<file path="config.mk">
export PLATFORM = ihp-sg13g2
export DESIGN_NAME = secuenciador_baterias
export DESIGN_NICKNAME = d
export VERILOG_FILES = /design/src/rtl/secuenciador_baterias_pkg.sv /design/src/rtl/sumador8b.sv /design/src/rtl/secuenciador_baterias.sv
export SDC_FILE = /design/constraint.sdc
export NUM_CORES = 1
export LEC_CHECK = 0
export ABC_AREA = 1
export BUFFER_PORTS_ARGS = -buffer_cell sg13g2_buf_2
export CAP_MARGIN = 30
export CELL_PAD_IN_SITES_DETAIL_PLACEMENT = 1
export CELL_PAD_IN_SITES_GLOBAL_PLACEMENT = 2
export CORE_MARGIN = 24
export CORE_UTILIZATION = 40
export DETAILED_ROUTE_END_ITERATION = 16
export PLACE_DENSITY = 0.9
export SYNTH_ARGS = -nofsm -noshare
export SYNTH_HDL_FRONTEND = slang
export SYNTH_SLANG_ARGS = --single-unit
</file>
<file path="constraint.sdc">
create_clock -name clk -period 4.85 [get_ports clk]
set_input_delay 0.2425 -clock clk [delete_from_list [all_inputs] [get_ports clk]]
set_output_delay 0.2425 -clock clk [all_outputs]
set_load 0.01 [all_outputs]
</file>
<file path="src/rtl/secuenciador_baterias_pkg.sv">
// Shared definitions for the battery-sum sequencer.
// State encoding and operand counts are fixed by the battery format.
package secuenciador_baterias_pkg;

    typedef enum logic [1:0] {
        ST_IDLE = 2'd0,
        ST_ACC  = 2'd1,
        ST_DONE = 2'd2
    } state_t;

    localparam int N_OPS_MODE0 = 2;
    localparam int N_OPS_MODE1 = 4;
    localparam int SUM_W       = 9;

endpackage

</file>
<file path="src/rtl/sumador8b.sv">
// 8-bit ripple-carry adder, the single adder shared by the sequencer.
// Carry walks bit by bit from cin to cout.
module sumador8b (
    input  logic [7:0] a,
    input  logic [7:0] b,
    input  logic       cin,
    output logic [7:0] s,
    output logic       cout
);

    logic carry;

    always_comb begin
        carry = cin;
        s     = '0;
        for (int i = 0; i < 8; i++) begin
            s[i]  = a[i] ^ b[i] ^ carry;
            carry = (a[i] & b[i]) | (carry & (a[i] ^ b[i]));
        end
        cout = carry;
    end

endmodule

</file>
<file path="src/rtl/secuenciador_baterias.sv">
// Sums two bytes or four nibbles of the battery word one operand per
// cycle through a shared 8-bit adder, then pulses done with the total.
module secuenciador_baterias
    import secuenciador_baterias_pkg::*;
(
    input  logic             clk,
    input  logic             rst,
    input  logic             start,
    input  logic             sel,
    input  logic [15:0]      baterias,
    output logic             ready,
    output logic             busy,
    output logic             done,
    output logic [SUM_W-1:0] sum
);

    state_t           state;
    logic [15:0]      op_reg;
    logic             mode_reg;
    logic [SUM_W-1:0] acc;
    logic [1:0]       idx;
    logic [7:0]       operand;
    logic [7:0]       add_s;
    logic             add_c;
    logic             last;
    logic [SUM_W-1:0] acc_next;

    always_comb begin
        operand = '0;
        if (mode_reg) begin
            case (idx)
                2'd0:    operand = {4'h0, op_reg[15:12]};
                2'd1:    operand = {4'h0, op_reg[11:8]};
                2'd2:    operand = {4'h0, op_reg[7:4]};
                default: operand = {4'h0, op_reg[3:0]};
            endcase
        end else begin
            operand = idx[0] ? op_reg[7:0] : op_reg[15:8];
        end
    end

    sumador8b u_sumador (
        .a    (acc[7:0]),
        .b    (operand),
        .cin  (1'b0),
        .s    (add_s),
        .cout (add_c)
    );

    // Bit 8 is sticky: once a carry appears it is never cleared mid-run.
    assign acc_next = {acc[8] | add_c, add_s};
    assign last     = mode_reg ? (idx == 2'(N_OPS_MODE1 - 1))
                               : (idx == 2'(N_OPS_MODE0 - 1));

    always_ff @(posedge clk) begin
        if (rst) begin
            state    <= ST_IDLE;
            ready    <= 1'b1;
            busy     <= 1'b0;
            done     <= 1'b0;
            sum      <= '0;
            acc      <= '0;
            idx      <= '0;
            op_reg   <= '0;
            mode_reg <= 1'b0;
        end else begin
            done <= 1'b0;
            case (state)
                ST_IDLE, ST_DONE: begin
                    if (start) begin
                        op_reg   <= baterias;
                        mode_reg <= sel;
                        acc      <= '0;
                        idx      <= '0;
                        state    <= ST_ACC;
                        ready    <= 1'b0;
                        busy     <= 1'b1;
                    end else begin
                        state <= ST_IDLE;
                        ready <= 1'b1;
                        busy  <= 1'b0;
                    end
                end
                ST_ACC: begin
                    acc <= acc_next;
                    idx <= idx + 2'd1;
                    if (last) begin
                        sum   <= acc_next;
                        state <= ST_DONE;
                        done  <= 1'b1;
                        ready <= 1'b1;
                        busy  <= 1'b0;
                    end
                end
                default: begin
                    state <= ST_IDLE;
                    ready <= 1'b1;
                    busy  <= 1'b0;
                end
            endcase
        end
    end

endmodule

</file>
Word-level counts from Yosys, hierarchy flattened
Cells that the tools add are included.
{ "totals": {"register_bits": 42, "in_bits": 20, "output_inout_bits": 12} }
{ "op_classes": {"n_addsub": 1, "n_eq_ne": 7, "mux": 18, "bitwise": 39, "n_reduce_logical": 8} }
{ "ops": {"columns": ["cell", "n"], "rows": [
  ["one-hot mux 9 bit (2 select lines)", 1],
  ["2-to-1 mux 8 bit", 2],
  ["AND 1 bit", 15],
  ["bitwise XOR 1 bit", 15],
  ["one-hot mux 4 bit (3 select lines)", 1],
  ["2-to-1 mux 9 bit", 1],
  ["OR 1 bit", 8],
  ["one-hot mux 2 bit (2 select lines)", 2],
  ["2-to-1 mux 1 bit", 7],
  ["== test 2 bit, second input constant", 3],
  ["AND reduction 2 bit", 3],
  ["== test 2 x 1 -> 1 bit, second input constant", 2],
  ["logical NOT 2 bit", 2],
  ["2-to-1 mux 2 bit", 2],
  ["inequality test 2 bit, second input constant", 2],
  ["one-hot mux 1 bit (2 select lines)", 2],
  ["OR reduction 2 bit", 2],
  ["adder 2 x 1 -> 2 bit, second input constant", 1],
  ["nonzero test 2 bit", 1],
  ["NOT 1 bit", 1]
]} }

Logic depth before layout (Yosys ltp)
Gate-level depths: netlist of the first run.
{ "depth": {"depth_word": 20, "ltp_mapped": 23, "ltp_nobuf": 23} }

By module
From an unflattened synthesis of the first run, not the netlist that was laid out.
{ "unflattened": {"hier_cells": 280, "area_unflattened_um2": 4232.7} }
{ "by_module_without_submodules": {"columns": ["module", "instances", "cells_per_inst", "area_each_um2", "seq_area_each_um2"], "rows": [
  ["secuenciador_baterias", 1, 236, 3760.9, 2008.5],
  ["sumador8b", 1, 44, 471.7, 0.0]
]} }

Worst setup path before layout of the first run
No wires, ideal clock.
{ "synth_path": {"kind": "reg-to-reg", "start": "register idx[0]", "end": "register acc[8]", "setup_time_ps": 124, "arrival_ps": 1419, "required_ps": 4726, "setup_slack_ps": 3306, "path_stages_with_launch": 24, "path_buffers": 1, "synth_period_minus_slack_ps": 1544, "cell_sequence": "dfrbpq_1 buf_8 nand2_2 nor2_2 nor2_1 nand2_2 nand2_2 nand2_2 nand2_2 o21ai_1 nand2_1 nand2_2 nand2_2 nand2_2 nand2_2 nand2_2 nand2_2 nand2_2 nand2_2 nand2_2 nand2_2 nand2_2 nand2_2 a21oi_2"} }
{ "synth_via": {"elab_chain_len": 20} }
{ "synth_lines": {"columns": ["element", "line_no", "text"], "rows": [
  ["start, declared", "secuenciador_baterias.sv:21", "logic [1:0] idx;"],
  ["start signal, assigned", "secuenciador_baterias.sv:86", "idx <= idx + 2'd1;"],
  ["== test 2 bit, or another cell as far along", "secuenciador_baterias.sv:31", "case (idx)"],
  ["one-hot mux 4 bit (3 select lines)", "secuenciador_baterias.sv:31", null],
  ["2-to-1 mux 8 bit *", "secuenciador_baterias.sv:30", "if (mode_reg) begin"],
  ["AND 1 bit / bitwise XOR 1 bit (equally long branches)", "sumador8b.sv:18", "carry = (a[i] & b[i]) | (carry & (a[i] ^ b[i]));"],
  ["AND 1 bit", "sumador8b.sv:18", null],
  ["OR 1 bit", "sumador8b.sv:18", null],
  ["AND 1 bit", "sumador8b.sv:18", null],
  ["OR 1 bit", "sumador8b.sv:18", null],
  ["(+4 left out)", null, null],
  ["AND 1 bit", "sumador8b.sv:18", null],
  ["OR 1 bit", "sumador8b.sv:18", null],
  ["AND 1 bit", "sumador8b.sv:18", null],
  ["OR 1 bit", "sumador8b.sv:18", null],
  ["AND 1 bit", "sumador8b.sv:18", null],
  ["OR 1 bit *", "sumador8b.sv:18", null],
  ["OR 1 bit *", "secuenciador_baterias.sv:51", "assign acc_next = {acc[8] | add_c, add_s};"],
  ["one-hot mux 9 bit (2 select lines) *", "secuenciador_baterias.sv:68", "case (state)"],
  ["end signal, assigned", "secuenciador_baterias.sv:85", "acc <= acc_next;"],
  ["end, declared", "secuenciador_baterias.sv:20", "logic [SUM_W-1:0] acc;"]
]} }
Every way passes the cells marked *; elsewhere a longest branch is shown, timed or not.
A chain may end at the register's enable or synchronous reset.

Worst setup path after layout of the first run
Ends and elaborated chain as after synthesis.

==> metrics.md, run 1 <==
| Metric | Value |
|---|---|
| Antenna viol nets, final | `0` |
| Layout cell share with drive strength beyond 1 | `17.5%` |
| Maximum fanout along the worst path | `8` |
| Post-DP HPWL | `6.30 mm` |
| Register area share after synthesis | `49.6%` |
| Inserted Clock Buffers | `9` |
| Sw frac | `21.1%` |
| Worst endpoint data arrival time | `2.13 ns` |
| Critical path startpoint category | `register` |
| Final wirelength | `7.86 mm` |
| Min Tclk post-route | `2.02 ns` |
| Mapped Cells | `274` |
| Final setup violating endpoints | `0` |
| Synth cell types | `24` |
| Row count | `25` |
| Fmax | `495 MHz` |
| Diode count | `0` |
| Total power per unit cell area | `158 nW/um2` |
| Yosys reg bits | `41` |
| Die ar. | `22,100 um2` |
| Worst-Skew Late Latency | `0.23 ns` |
| GRT Overall Usage | `5.28%` |
| Pre-antenna DRT Iters | `4` |
| Detailed-route via count | `1,901` |
| Number of standard cells in the final layout excluding fillers | `365` |
| Kind of critical path | `reg2reg` |
| Post-Syn Area | `4050 um2` |
| PostCTS Resize Cnt | `0` |
| Status | `finished clean` |
| H-tree levels | `3` |
| Initial DRC count | `104` |
| Vias in the first global route | `2,101` |
| Worst slew pin tran | `0.272 ns` |
| Root Buffer | `buf_4` |
| Clock transition at path regs | `0.05 ns` |
| Ys Warns | `1` |
| Slew HR | `89.2%` |
| Reg2Reg Launch Point | `idx[0]$_SDFFE_PP0P_` |
| Worst hold path type | `in2reg` |
| Setup slack, reg-to-reg | `2.83 ns` |
| Flop pwr share | `65.6%` |
| Max cap viols | `0` |
| Initial core utilization | `42.7%` |
| Worst r2r path cells | `24` |
| Max-fanout violation count | `0` |
| Initial antenna violation count | `0` |
| Leakage Power | `0.278 uW` |
| CTS tree | `built` |
| Post-CTS Setup Bufs | `0` |
| Hold Vio Cnt, Final | `0` |
| Clk buf depth | `2` |
| FF-to-FF End | `acc[8]$_SDFFE_PP0P_` |
| DR vias/cell | `5.21` |
| Hold_sp | `rst` |
| Clock power share | `20.6%` |
| Dpl cells | `349` |
| Core Area | `9480 um2` |
| First-pass GRT wire length | `12.9 mm` |
| Worst Setup End Kind | `register` |
| GRT overflow | `0` |
| # DRC | `0` |
| Peak supply drop | `1.44 mV` |
| Post-Syn Area per Cell | `14.8 um2` |
| Die Span Y | `149 um` |
| GP Congestion | `0.468` |
| Req. time, crit path | `4.96 ns` |
| Fin nets | `380` |
| Worst hold endpoint | `acc[8]$_SDFFE_PP0P_` |
| Internal Power | `595 uW` |
| Number of flip-flops in the largest register | `16` |
| Top Ports | `32` |
| Final period util | `41.7%` |
| Largest net degree at the start of global routing | `9` |
| Clock sinks | `41` |
| WL per Instance | `21.5 um` |
| Clk_skew | `0.00510 ns` |
| Combinational fraction of design power | `13.8%` |
| Hold buffer count at cts | `0` |
| Die X | `149 um` |
| Area growth syn-to-layout | `18.2%` |
| Pins Over Slew Limit | `0` |
| Tapcells | `0` |
| I/O Buffers | `31` |
| Hold path depth | `2` |
| Setup_tns | `0 ns` |
| Unrepaired setup endpoints after global routing | `false` |
| Sw power | `159 uW` |
-- power by group through the flow --
stage | logic (uW) | clock network (uW) | registers [uW]
final | 104 | 156 | 495
after floorplan | 74.2 | 0 | 500
after CTS | 105 | 162 | 495
after detailed placement | 105 | 0 | 501
after global routing | 119 | 178 | 497
after global placement | 103 | 0 | 500
-- layer usage --
layer   routed length (um)  up-vias  GRT usage [%]  part of all wire (%)
Metal4                 143        0              0                   1.8
Metal3                3220       23           8.01                    41
Metal5                   0        -              0                     0
Metal2                4500      819           13.8                    57
Metal1                   -     1059              -                     -
-- area by class of cell --
| type | count | area [um2] |
|---|---|---|
| Inverter | 36 | 209 |
| Fill cell | 690 | 4700 |
| Clock inverter | 7 | 38.1 |
| Clock buffer | 9 | 131 |
| Multi-Input combinational cell | 183 | 1690 |
| Tie cell | 41 | 298 |
| Sequential cell | 41 | 2010 |
| Timing Repair Buffer | 48 | 405 |
-- Yosys cell counts --
library cell	count	area, um2
nand2_1	32	232
nand2_2	17	185
nor3_1	1	9.07
buf_4	2	29.0
nor3_2	1	16.3
buf_1	9	65.3
a21oi_1	45	408
xnor2_1	4	58.1
buf_8	1	23.6
nor2b_1	4	36.3
inv_2	1	7.26
o21ai_1	40	363
nor2_1	14	102
inv_4	2	21.8
tiehi	1	7.26
xor2_1	8	116
a22oi_1	3	32.5
nor2_2	2	21.8
dfrbpq_1	41	2010
buf_2	1	9.07
nand2b_1	3	27.2
nand3_1	8	72.6
a21oi_2	1	14.5
inv_1	33	180
-- cells by family (layout without fill, tap and decap cells) --
family                    count (synthesis)  in the layout  synth area share [%]
and+or+nand+nor                          82             82                  17.4
AOI/OAI and AO/OA                        89             89                  20.2
buffers and inverters                    49            100                  8.30
xor gates and xnor gates                 12             12                  4.31
DFF                                      41             41                  49.6
other                                     1             41                 0.179
-- metrics by stage --
step	utilization (%)	hold slack [ns]	total power, uW	cell area [um2]	setup slack (ns)
after floorplan	-	0.266	574	4340	3.31
after global placement	48.7	0.291	603	4610	2.99
after detailed placement	48.7	0.299	606	4610	2.86
after CTS	50.4	0.187	762	4780	2.82
after global routing	50.4	0.182	794	4780	2.63
final	50.4	0.194	755	4780	2.83
-- placed cells by master, fill, tap and decap left out --
master and count:
nand3_1 8, nor2b_1 4, inv_2 1, nand2_1 32, nor3_1 1, nand2_2 17
o21ai_1 40, a21oi_1 45, a22oi_1 3, inv_4 2, nand2b_1 3, inv_1 40
buf_2 31, nor2_2 2, dfrbpq_1 41, tiehi 41, nor3_2 1, buf_4 9
xnor2_1 4, nor2_1 14, xor2_1 8, a21oi_2 1, buf_1 17
-- how the worst max path moves through the flow --
| stage | start | end | depth (start not counted) |
|---|---|---|---|
| after global routing | idx[0]$_SDFFE_PP0P_ | sum[8]$_SDFFE_PP0P_ | 24 |
| after detailed placement | idx[0]$_SDFFE_PP0P_ | acc[8]$_SDFFE_PP0P_ | 24 |
| final | idx[0]$_SDFFE_PP0P_ | acc[8]$_SDFFE_PP0P_ | 24 |
| after CTS | idx[0]$_SDFFE_PP0P_ | acc[8]$_SDFFE_PP0P_ | 24 |
| after global placement | idx[0]$_SDFFE_PP0P_ | acc[8]$_SDFFE_PP0P_ | 24 |
| after floorplan | idx[0]$_SDFFE_PP0P_ | acc[8]$_SDFFE_PP0P_ | 23 |
-- worst max-delay path, cell delays in order (launching register included) --
cell and delay [ns]:
dfrbpq_1 0.19, buf_1 0.15, buf_1 0.20, nand2_1 0.14, nor2_1 0.08, nor2_1 0.06
nand2_2 0.04, nand2_2 0.05, nand2_2 0.05, nand2_2 0.06, o21ai_1 0.13, nand2_1 0.09
nand2_2 0.05, nand2_2 0.05, nand2_2 0.04, nand2_2 0.05, nand2_2 0.05, nand2_2 0.05
nand2_2 0.05, nand2_2 0.06, nand2_2 0.04, nand2_2 0.06, nand2_2 0.05, nand2_2 0.05
a21oi_2 0.06
No activity file was read; power rests on OpenSTA's default activity.
==> run 2: changes to the inputs <==
Settings changed: ABC_AREA 1 to 0, CORE_UTILIZATION 40 to 34, PLACE_DENSITY 0.9 to 0.8.
Clock period 4.85 ns to 1.7 ns, I/O delays scaled along.
==> run 2 against run 1 <==
Worst hold slack got worse by 0.18 ns. Flip-flop and latch count unchanged. Critical endpoint is now sum[7]$_SDFFE_PP0P_. Die area increased by 21%. Clock skew increased by 0.00094 ns. Largest cell class is now multi-input gates. Fmax increased by 22%. Total power increased to 2.8 times the previous value.
==> metrics.md, run 2 <==
| Metric | Value |
|---|---|
| Vias in the first global route | `2,579` |
| Pre-antenna DRT Iters | `4` |
| CTS tree | `built` |
| Synth cell types | `32` |
| Worst endpoint data arrival time | `1.77 ns` |
| Multiplexer share of the synthesized area | `3.19%` |
| Status | `finished clean` |
| Final WS setup | `0.0478 ns` |
| Slowest CP cell | `dfrbpq_2` |
| Largest family of logic cells by synthesized area | `simple AND/OR/NAND/NOR gates` |
| Post-Syn Area per Cell | `14.5 um2` |
| Register area share after synthesis | `44.1%` |
| Critical path startpoint category | `register` |
| GRT Overall Usage | `5.32%` |
| Fin nets | `447` |
| Largest net degree at the start of global routing | `9` |
| Crit path buffers/inverters | `1` |
| DR vias/cell | `5.37` |
| Post-synth top cells | `nand2_1 (60), dfrbpq_1 (41), nor2_1 (39)` |
| Layout cell share with drive strength beyond 1 | `13.9%` |
| Total power per unit cell area | `380 nW/um2` |
| Max cap viols | `0` |
| GP Congestion | `0.457` |
| Most common cell after layout, fill and taps aside | `nand2_1` |
| Area growth syn-to-layout | `22.3%` |
| Req. time, crit path | `1.82 ns` |
| Initial antenna violation count | `0` |
| Worst path max stage delay | `0.24 ns` |
| Maximum fanout along the worst path | `8` |
| Final setup violating endpoints | `0` |
| Register area | `2010 um2` |
| H-tree levels | `3` |
| Compound-cell area share of the yosys netlist | `15.0%` |
| Mapped Cells | `314` |
| Max-fanout violation count | `0` |
| Detailed-route via count | `2,318` |
| Row count | `29` |
| Filler instances | `955` |
| Root Buffer | `buf_4` |
| Worst hold path type | `in2reg` |
| Die X | `164 um` |
| Area occupied by multi-input gates | `2290 um2` |
| Commonest non-fill, non-tap cells in the layout | `nand2_1 (60), tiehi (41), nor2_1 (39)` |
| Pins Over Slew Limit | `0` |
| Peak supply drop | `5.33 mV` |
| Most frequent cell after synthesis | `nand2_1` |
| WL per Instance | `22.8 um` |
| Top Ports | `32` |
| Fmax | `605 MHz` |
| Area contributors post-synth | `dfrbpq_1 (44%), nand2_1 (9.6%), a21oi_1 (6.8%)` |
| Initial core utilization | `35.9%` |
| Hold Vio Cnt, Final | `0` |
| I/O Buffers | `31` |
| Clk buf depth | `2` |
| Post-DP Area | `5170 um2` |
| Core Area | `12,700 um2` |
| Min Tclk post-route | `1.65 ns` |
| Post-Syn Area | `4560 um2` |
| Leakage Power | `0.424 uW` |
| Tapcells | `0` |
| Die Span Y | `164 um` |
| Crit path max-delay family | `compound AO/OA/AOI/OAI gates` |
| Diode count | `0` |
| Worst-Skew Late Latency | `0.24 ns` |
| Post-DP HPWL | `7.77 mm` |
| Slew HR | `88.6%` |
| Initial DRC count | `97` |
| # DRC | `0` |
| Inserted Clock Buffers | `9` |
| Ys Warns | `1` |
| Top_reg_cell synth | `dfrbpq_1` |
| Top-area cell type share of the netlist area | `44.1%` |
| Clock transition at path regs | `0.05 ns` |
| Kind of critical path | `reg2reg` |
| Yosys reg bits | `41` |
| Number of flip-flops in the largest register | `16` |
| Die ar. | `26,800 um2` |
| Worst Setup End Kind | `register` |
| Worst slew pin tran | `0.286 ns` |
| Antenna viol nets, final | `0` |
| Cell taking the most area after synthesis | `dfrbpq_1` |
| Post-Place Setup Slack | `-0.0220 ns` |
| Unrepaired setup endpoints after global routing | `true` |
| GRT overflow | `0` |
| Final wirelength | `9.83 mm` |
| Clock sinks | `41` |
| Fin area | `5570 um2` |
| First-pass GRT wire length | `16.0 mm` |
| Xor/xnor cell area share of the yosys netlist | `3.82%` |
| Clk_skew | `0.00604 ns` |
| CP Cell Sequence | `buf_8 -> mux2_1 -> o21ai_1 -> a21o_1 -> nand3_1 -> o21ai_1 -> or4_1 -> a21o_1 -> and2_2 -> mux2_1 -> nor2_2` |
| Simple-gate share of the synthesized area | `27.7%` |
| Final period util | `97.2%` |
-- run 2: changes by cell type after synthesis, sizes merged, moves of 5 or more --
cell    delta
mux2       +8
nor2      +24
a21oi     -11
buf        +5
nand2b     +5
o21ai     -22
nor3       +6
a22oi      +7
a21o       +7
nand3      +8
inv       -26
nand2     +11
-- run 2: cell families after synthesis --
group	count (synthesis)
simple gates	154
flops	41
other cells	1
compound gates	70
buf+inv	28
xor+xnor	12
mux	8
-- run 2: layer usage --
layer	global-route usage (%)	vias to the layer above	wire (um)
Metal1	-	1285	-
Metal2	12.7	1018	5230
Metal3	8.98	15	4510
Metal4	0	0	94
Metal5	0	-	0
-- run 2: worst register-to-register path, stage delays in order (launching register included) --
cell	delay (ns)
dfrbpq_2	0.24
buf_8	0.09
mux2_1	0.17
o21ai_1	0.09
a21o_1	0.11
nand3_1	0.09
o21ai_1	0.12
or4_1	0.17
a21o_1	0.11
and2_2	0.11
mux2_1	0.17
nor2_2	0.05
-- run 2: what timing repair did --
action                                  in CTS  in global routing
hold buffers                                 1                  6
gates resized for setup                      2                 14
pin swaps                                    6                 11
gates cloned                                 0                  0
hold endpoints to repair                     1                  6
endpoints found under the setup margin       6                 13
setup buffers                                4                  3
-- run 2: path summary, 6_finish.rpt --
path	cells after the start	slack, ns	from	endpoint
worst max register to register	11	0.05	idx[0]$_SDFFE_PP0P_	sum[7]$_SDFFE_PP0P_
worst min-delay path	3	0.02	baterias[10]	op_reg[10]$_SDFFE_PP0P_
worst max-delay path	11	0.05	idx[0]$_SDFFE_PP0P_	sum[7]$_SDFFE_PP0P_
worst min register to register	2	0.30	sum[5]$_SDFFE_PP0P_	sum[5]$_SDFFE_PP0P_
-- run 2: power breakdown --
part | internal, uW | total (uW) | switching [uW]
clock network | 207 | 453 | 246
logic | 123 | 287 | 164
registers | 1350 | 1380 | 25.2
-- run 2: through the flow --
step                      hold slack, ns  setup TNS (ns)  util (%)  cells  total power [uW]
after detailed placement           0.260         -0.0617      40.7    402              1660
after floorplan                    0.191               0         -    354              1580
after CTS                        0.00671               0      42.5    423              2120
final                             0.0152               0      44.0    432              2120
after global placement             0.257        -0.00140      40.7    402              1650
after global routing            0.000589          -0.649      44.0    432              2230
-- run 2: cell type report --
class                   count  area share [%]
multi-input cells         244            41.1
inverters                  10            1.01
flip-flops and latches     41            36.1
clock buffers               9            2.34
clock inverters             7           0.684
repair buffers             80            13.4
tie cells                  41            5.34
==> run 3: changes to the inputs <==
--- a/config.mk
+++ b/config.mk
@@ -13,7 +13,8 @@
 export CORE_MARGIN = 24
-export CORE_UTILIZATION = 34
+export CORE_UTILIZATION = 35
 export DETAILED_ROUTE_END_ITERATION = 16
-export PLACE_DENSITY = 0.8
+export PLACE_DENSITY = 0.81
 export SYNTH_ARGS = -nofsm -noshare
 export SYNTH_HDL_FRONTEND = slang
+export SYNTH_HIERARCHICAL = 1
 export SYNTH_SLANG_ARGS = --single-unit
--- a/constraint.sdc
+++ b/constraint.sdc
@@ -3,2 +3,2 @@
 set_output_delay 0.085 -clock clk [all_outputs]
-set_load 0.01 [all_outputs]
+set_load 0.005 [all_outputs]
==> run 3 against run 2 <==
Clock power is 2% lower. Design area rose by 0.65%. Clock-buffer cell count is the same. Synthesized cell count is 9.9% lower. Via count down 6.3%. Critical path depth unchanged. The run now ends with negative setup slack unresolved. Clock skew down 0.00098 ns. Sequential share of layout area fell by 0.27 points. Largest cell class unchanged. Critical path type unchanged. Non-clock buffer count increased by 6. Area after synthesis fell by 1.7%.
==> metrics.md, run 3 <==
| Metric | Value |
|---|---|
| Status | `finished with violations` |
| Failing checks | `negative setup slack` |
| Area contributors post-synth | `dfrbpq_1 (45%), nand2_1 (9.2%), mux2_1 (8.9%)` |
| WL per Instance | `21.8 um` |
| Diode count | `0` |
| Fin nets | `426` |
| Row count | `29` |
| Fmax | `579 MHz` |
| Post-layout util | `45.4%` |
| Die ar. | `26,000 um2` |
| Initial antenna violation count | `0` |
| Number of flip-flops in the largest register | `16` |
| Clk_skew | `0.00507 ns` |
| Worst r2r path cells | `11` |
| Initial core utilization | `36.2%` |
| FF-to-FF End | `sum[8]$_SDFFE_PP0P_` |
| Vias in the first global route | `2,385` |
| DR WL Metal4 | `192 um` |
| GP Congestion | `0.495` |
| Setup slack, reg-to-reg | `-0.03 ns` |
| Final hold slack | `0.0150 ns` |
| Wl on Metal2 | `4.55 mm` |
| Kind of critical path | `reg2reg` |
| GRT Overall Usage | `5.00%` |
| Initial DRC count | `135` |
| Core Area | `12,400 um2` |
| Largest net degree at the start of global routing | `9` |
| Peak supply drop | `5.95 mV` |
| Yosys reg bits | `41` |
| Fin area | `5610 um2` |
| Setup crit end | `sum[8]$_SDFFE_PP0P_` |
| GRT overflow | `0` |
| Synth cell types | `32` |
| Leakage Power | `0.405 uW` |
| Commonest non-fill, non-tap cells in the layout | `nand2_1 (55), tiehi (41), buf_1 (41)` |
| # DRC | `0` |
| Pre-antenna DRT Iters | `4` |
| Most frequent cell after synthesis | `nand2_1` |
| Final WS setup | `-0.0258 ns` |
| Worst slew pin tran | `0.359 ns` |
| H-tree levels | `3` |
| Unrepaired setup endpoints after global routing | `true` |
| Final wirelength | `8.98 mm` |
| Setup_tns | `-0.0482 ns` |
| Root Buffer | `buf_4` |
| Final period util | `102%` |
| Clock sinks | `41` |
| Die Span Y | `161 um` |
| DR vias/cell | `5.28` |
| Hold Vio Cnt, Final | `0` |
| Layout cell share with drive strength beyond 1 | `16.1%` |
| Detailed-route via count | `2,171` |
| Clk buf depth | `2` |
| Min Tclk post-route | `1.73 ns` |
| Mapped Cells | `283` |
| Post-Syn Area | `4480 um2` |
| Area growth syn-to-layout | `25.3%` |
| Ys Warns | `4` |
| Clock transition at path regs | `0.05 ns` |
| Req. time, crit path | `1.82 ns` |
| Tapcells | `0` |
| Total power per unit cell area | `374 nW/um2` |
| Top_reg_cell synth | `dfrbpq_1` |
| Routed wl Metal3 | `4.23 mm` |
| Max-fanout violation count | `0` |
| Final setup violating endpoints | `4` |
| Critical path startpoint category | `register` |
| CTS tree | `built` |
| Cell taking the most area after synthesis | `dfrbpq_1` |
| Most common cell after layout, fill and taps aside | `nand2_1` |
| Pins Over Slew Limit | `0` |
| Worst setup path start | `mode_reg$_SDFFE_PP0P_` |
| Top-area cell type share of the netlist area | `44.9%` |
| Post-Syn Area per Cell | `15.8 um2` |
| Worst Setup End Kind | `register` |
| Design Power | `2100 uW` |
| Worst hold path type | `in2reg` |
| Inserted Clock Buffers | `9` |
| Maximum fanout along the worst path | `6` |
| Post-synth top cells | `nand2_1 (57), dfrbpq_1 (41), a21oi_1 (37)` |
| Die X | `161 um` |
| Reg2Reg Launch Point | `mode_reg$_SDFFE_PP0P_` |
| Register area share after synthesis | `44.9%` |
| First-pass GRT wire length | `14.7 mm` |
| Antenna viol nets, final | `0` |
| I/O Buffers | `31` |
| Post-DP HPWL | `7.09 mm` |
| Slew HR | `85.7%` |
| Top Ports | `32` |
| Worst endpoint data arrival time | `1.85 ns` |
| Post-DP Area | `5210 um2` |
| Worst-Skew Late Latency | `0.24 ns` |
| Max cap viols | `0` |
==> run 3: worst max-delay path, stage by stage (launching register included) <==
cell and delay (ns):
dfrbpq_2 0.19, nor2b_2 0.15, mux2_1 0.18, mux2_2 0.17, a22oi_1 0.10, and3_1 0.15, a22oi_1 0.16, a221oi_1 0.23
a21oi_2 0.07, nor2_2 0.07, nor2_2 0.03, mux2_1 0.11
==> run 3: final cells by class <==
type                       instances  area [um2]
clock buffer                       9         131
clock inverter                     7        38.1
fill                             899        6760
inverter                           4        21.8
multi-input combinational        219        2300
sequential                        41        2010
tie                               45         327
timing repair buffer              86         786
==> run 3: timing repair <==
| action | CTS | global route |
|---|---|---|
| setup buffers | 1 | 4 |
| pin swaps | 3 | 6 |
| setup endpoints to repair | 9 | 12 |
| hold endpoints to repair | 0 | 9 |
| hold buffers | 0 | 9 |
| resized for setup | 4 | 10 |
==> run 3: where the power goes <==
group	internal, uW	switching (uW)	total [uW]
registers	1350	25.2	1380
clock network	207	235	442
logic	138	145	283
total	1690	405	2100
==> run 3: cells by family after synthesis <==
family,synth area share [%]
compound gates,11.3
xor+xnor,5.19
buf+inv,4.98
flops,44.9
mux,9.77
other cells,0.324
simple gates,23.6
==> run 3: layer usage <==
metal   GRT usage [%]  part of all wire, %  vias up
Metal1              -                    -     1191
Metal2           12.1                   51      946
Metal3           8.29                   47       34
Metal4              0                  2.1        0
Metal5              0                    0        -
==> run 3: through the flow <==
step	std cells	setup WS, ns
after floorplan	326	-0.00493
after global routing	411	-0.180
after detailed placement	381	-0.0202
after CTS	398	-0.00524
after global placement	381	0.0247
final	411	-0.0258
==> run 3: how the worst min path moves through the flow <==
stage | from | to | slack, ns | depth (start not counted)
floorplan | baterias[0] | op_reg[0]$_SDFFE_PP0P_ | 0.19 | 2
global placement | baterias[1] | op_reg[1]$_SDFFE_PP0P_ | 0.26 | 3
detailed placement | baterias[9] | op_reg[9]$_SDFFE_PP0P_ | 0.26 | 3
CTS | baterias[9] | op_reg[9]$_SDFFE_PP0P_ | 0.003 | 3
global route | baterias[13] | op_reg[13]$_SDFFE_PP0P_ | 0.0003 | 3
finish | baterias[11] | op_reg[11]$_SDFFE_PP0P_ | 0.01 | 3
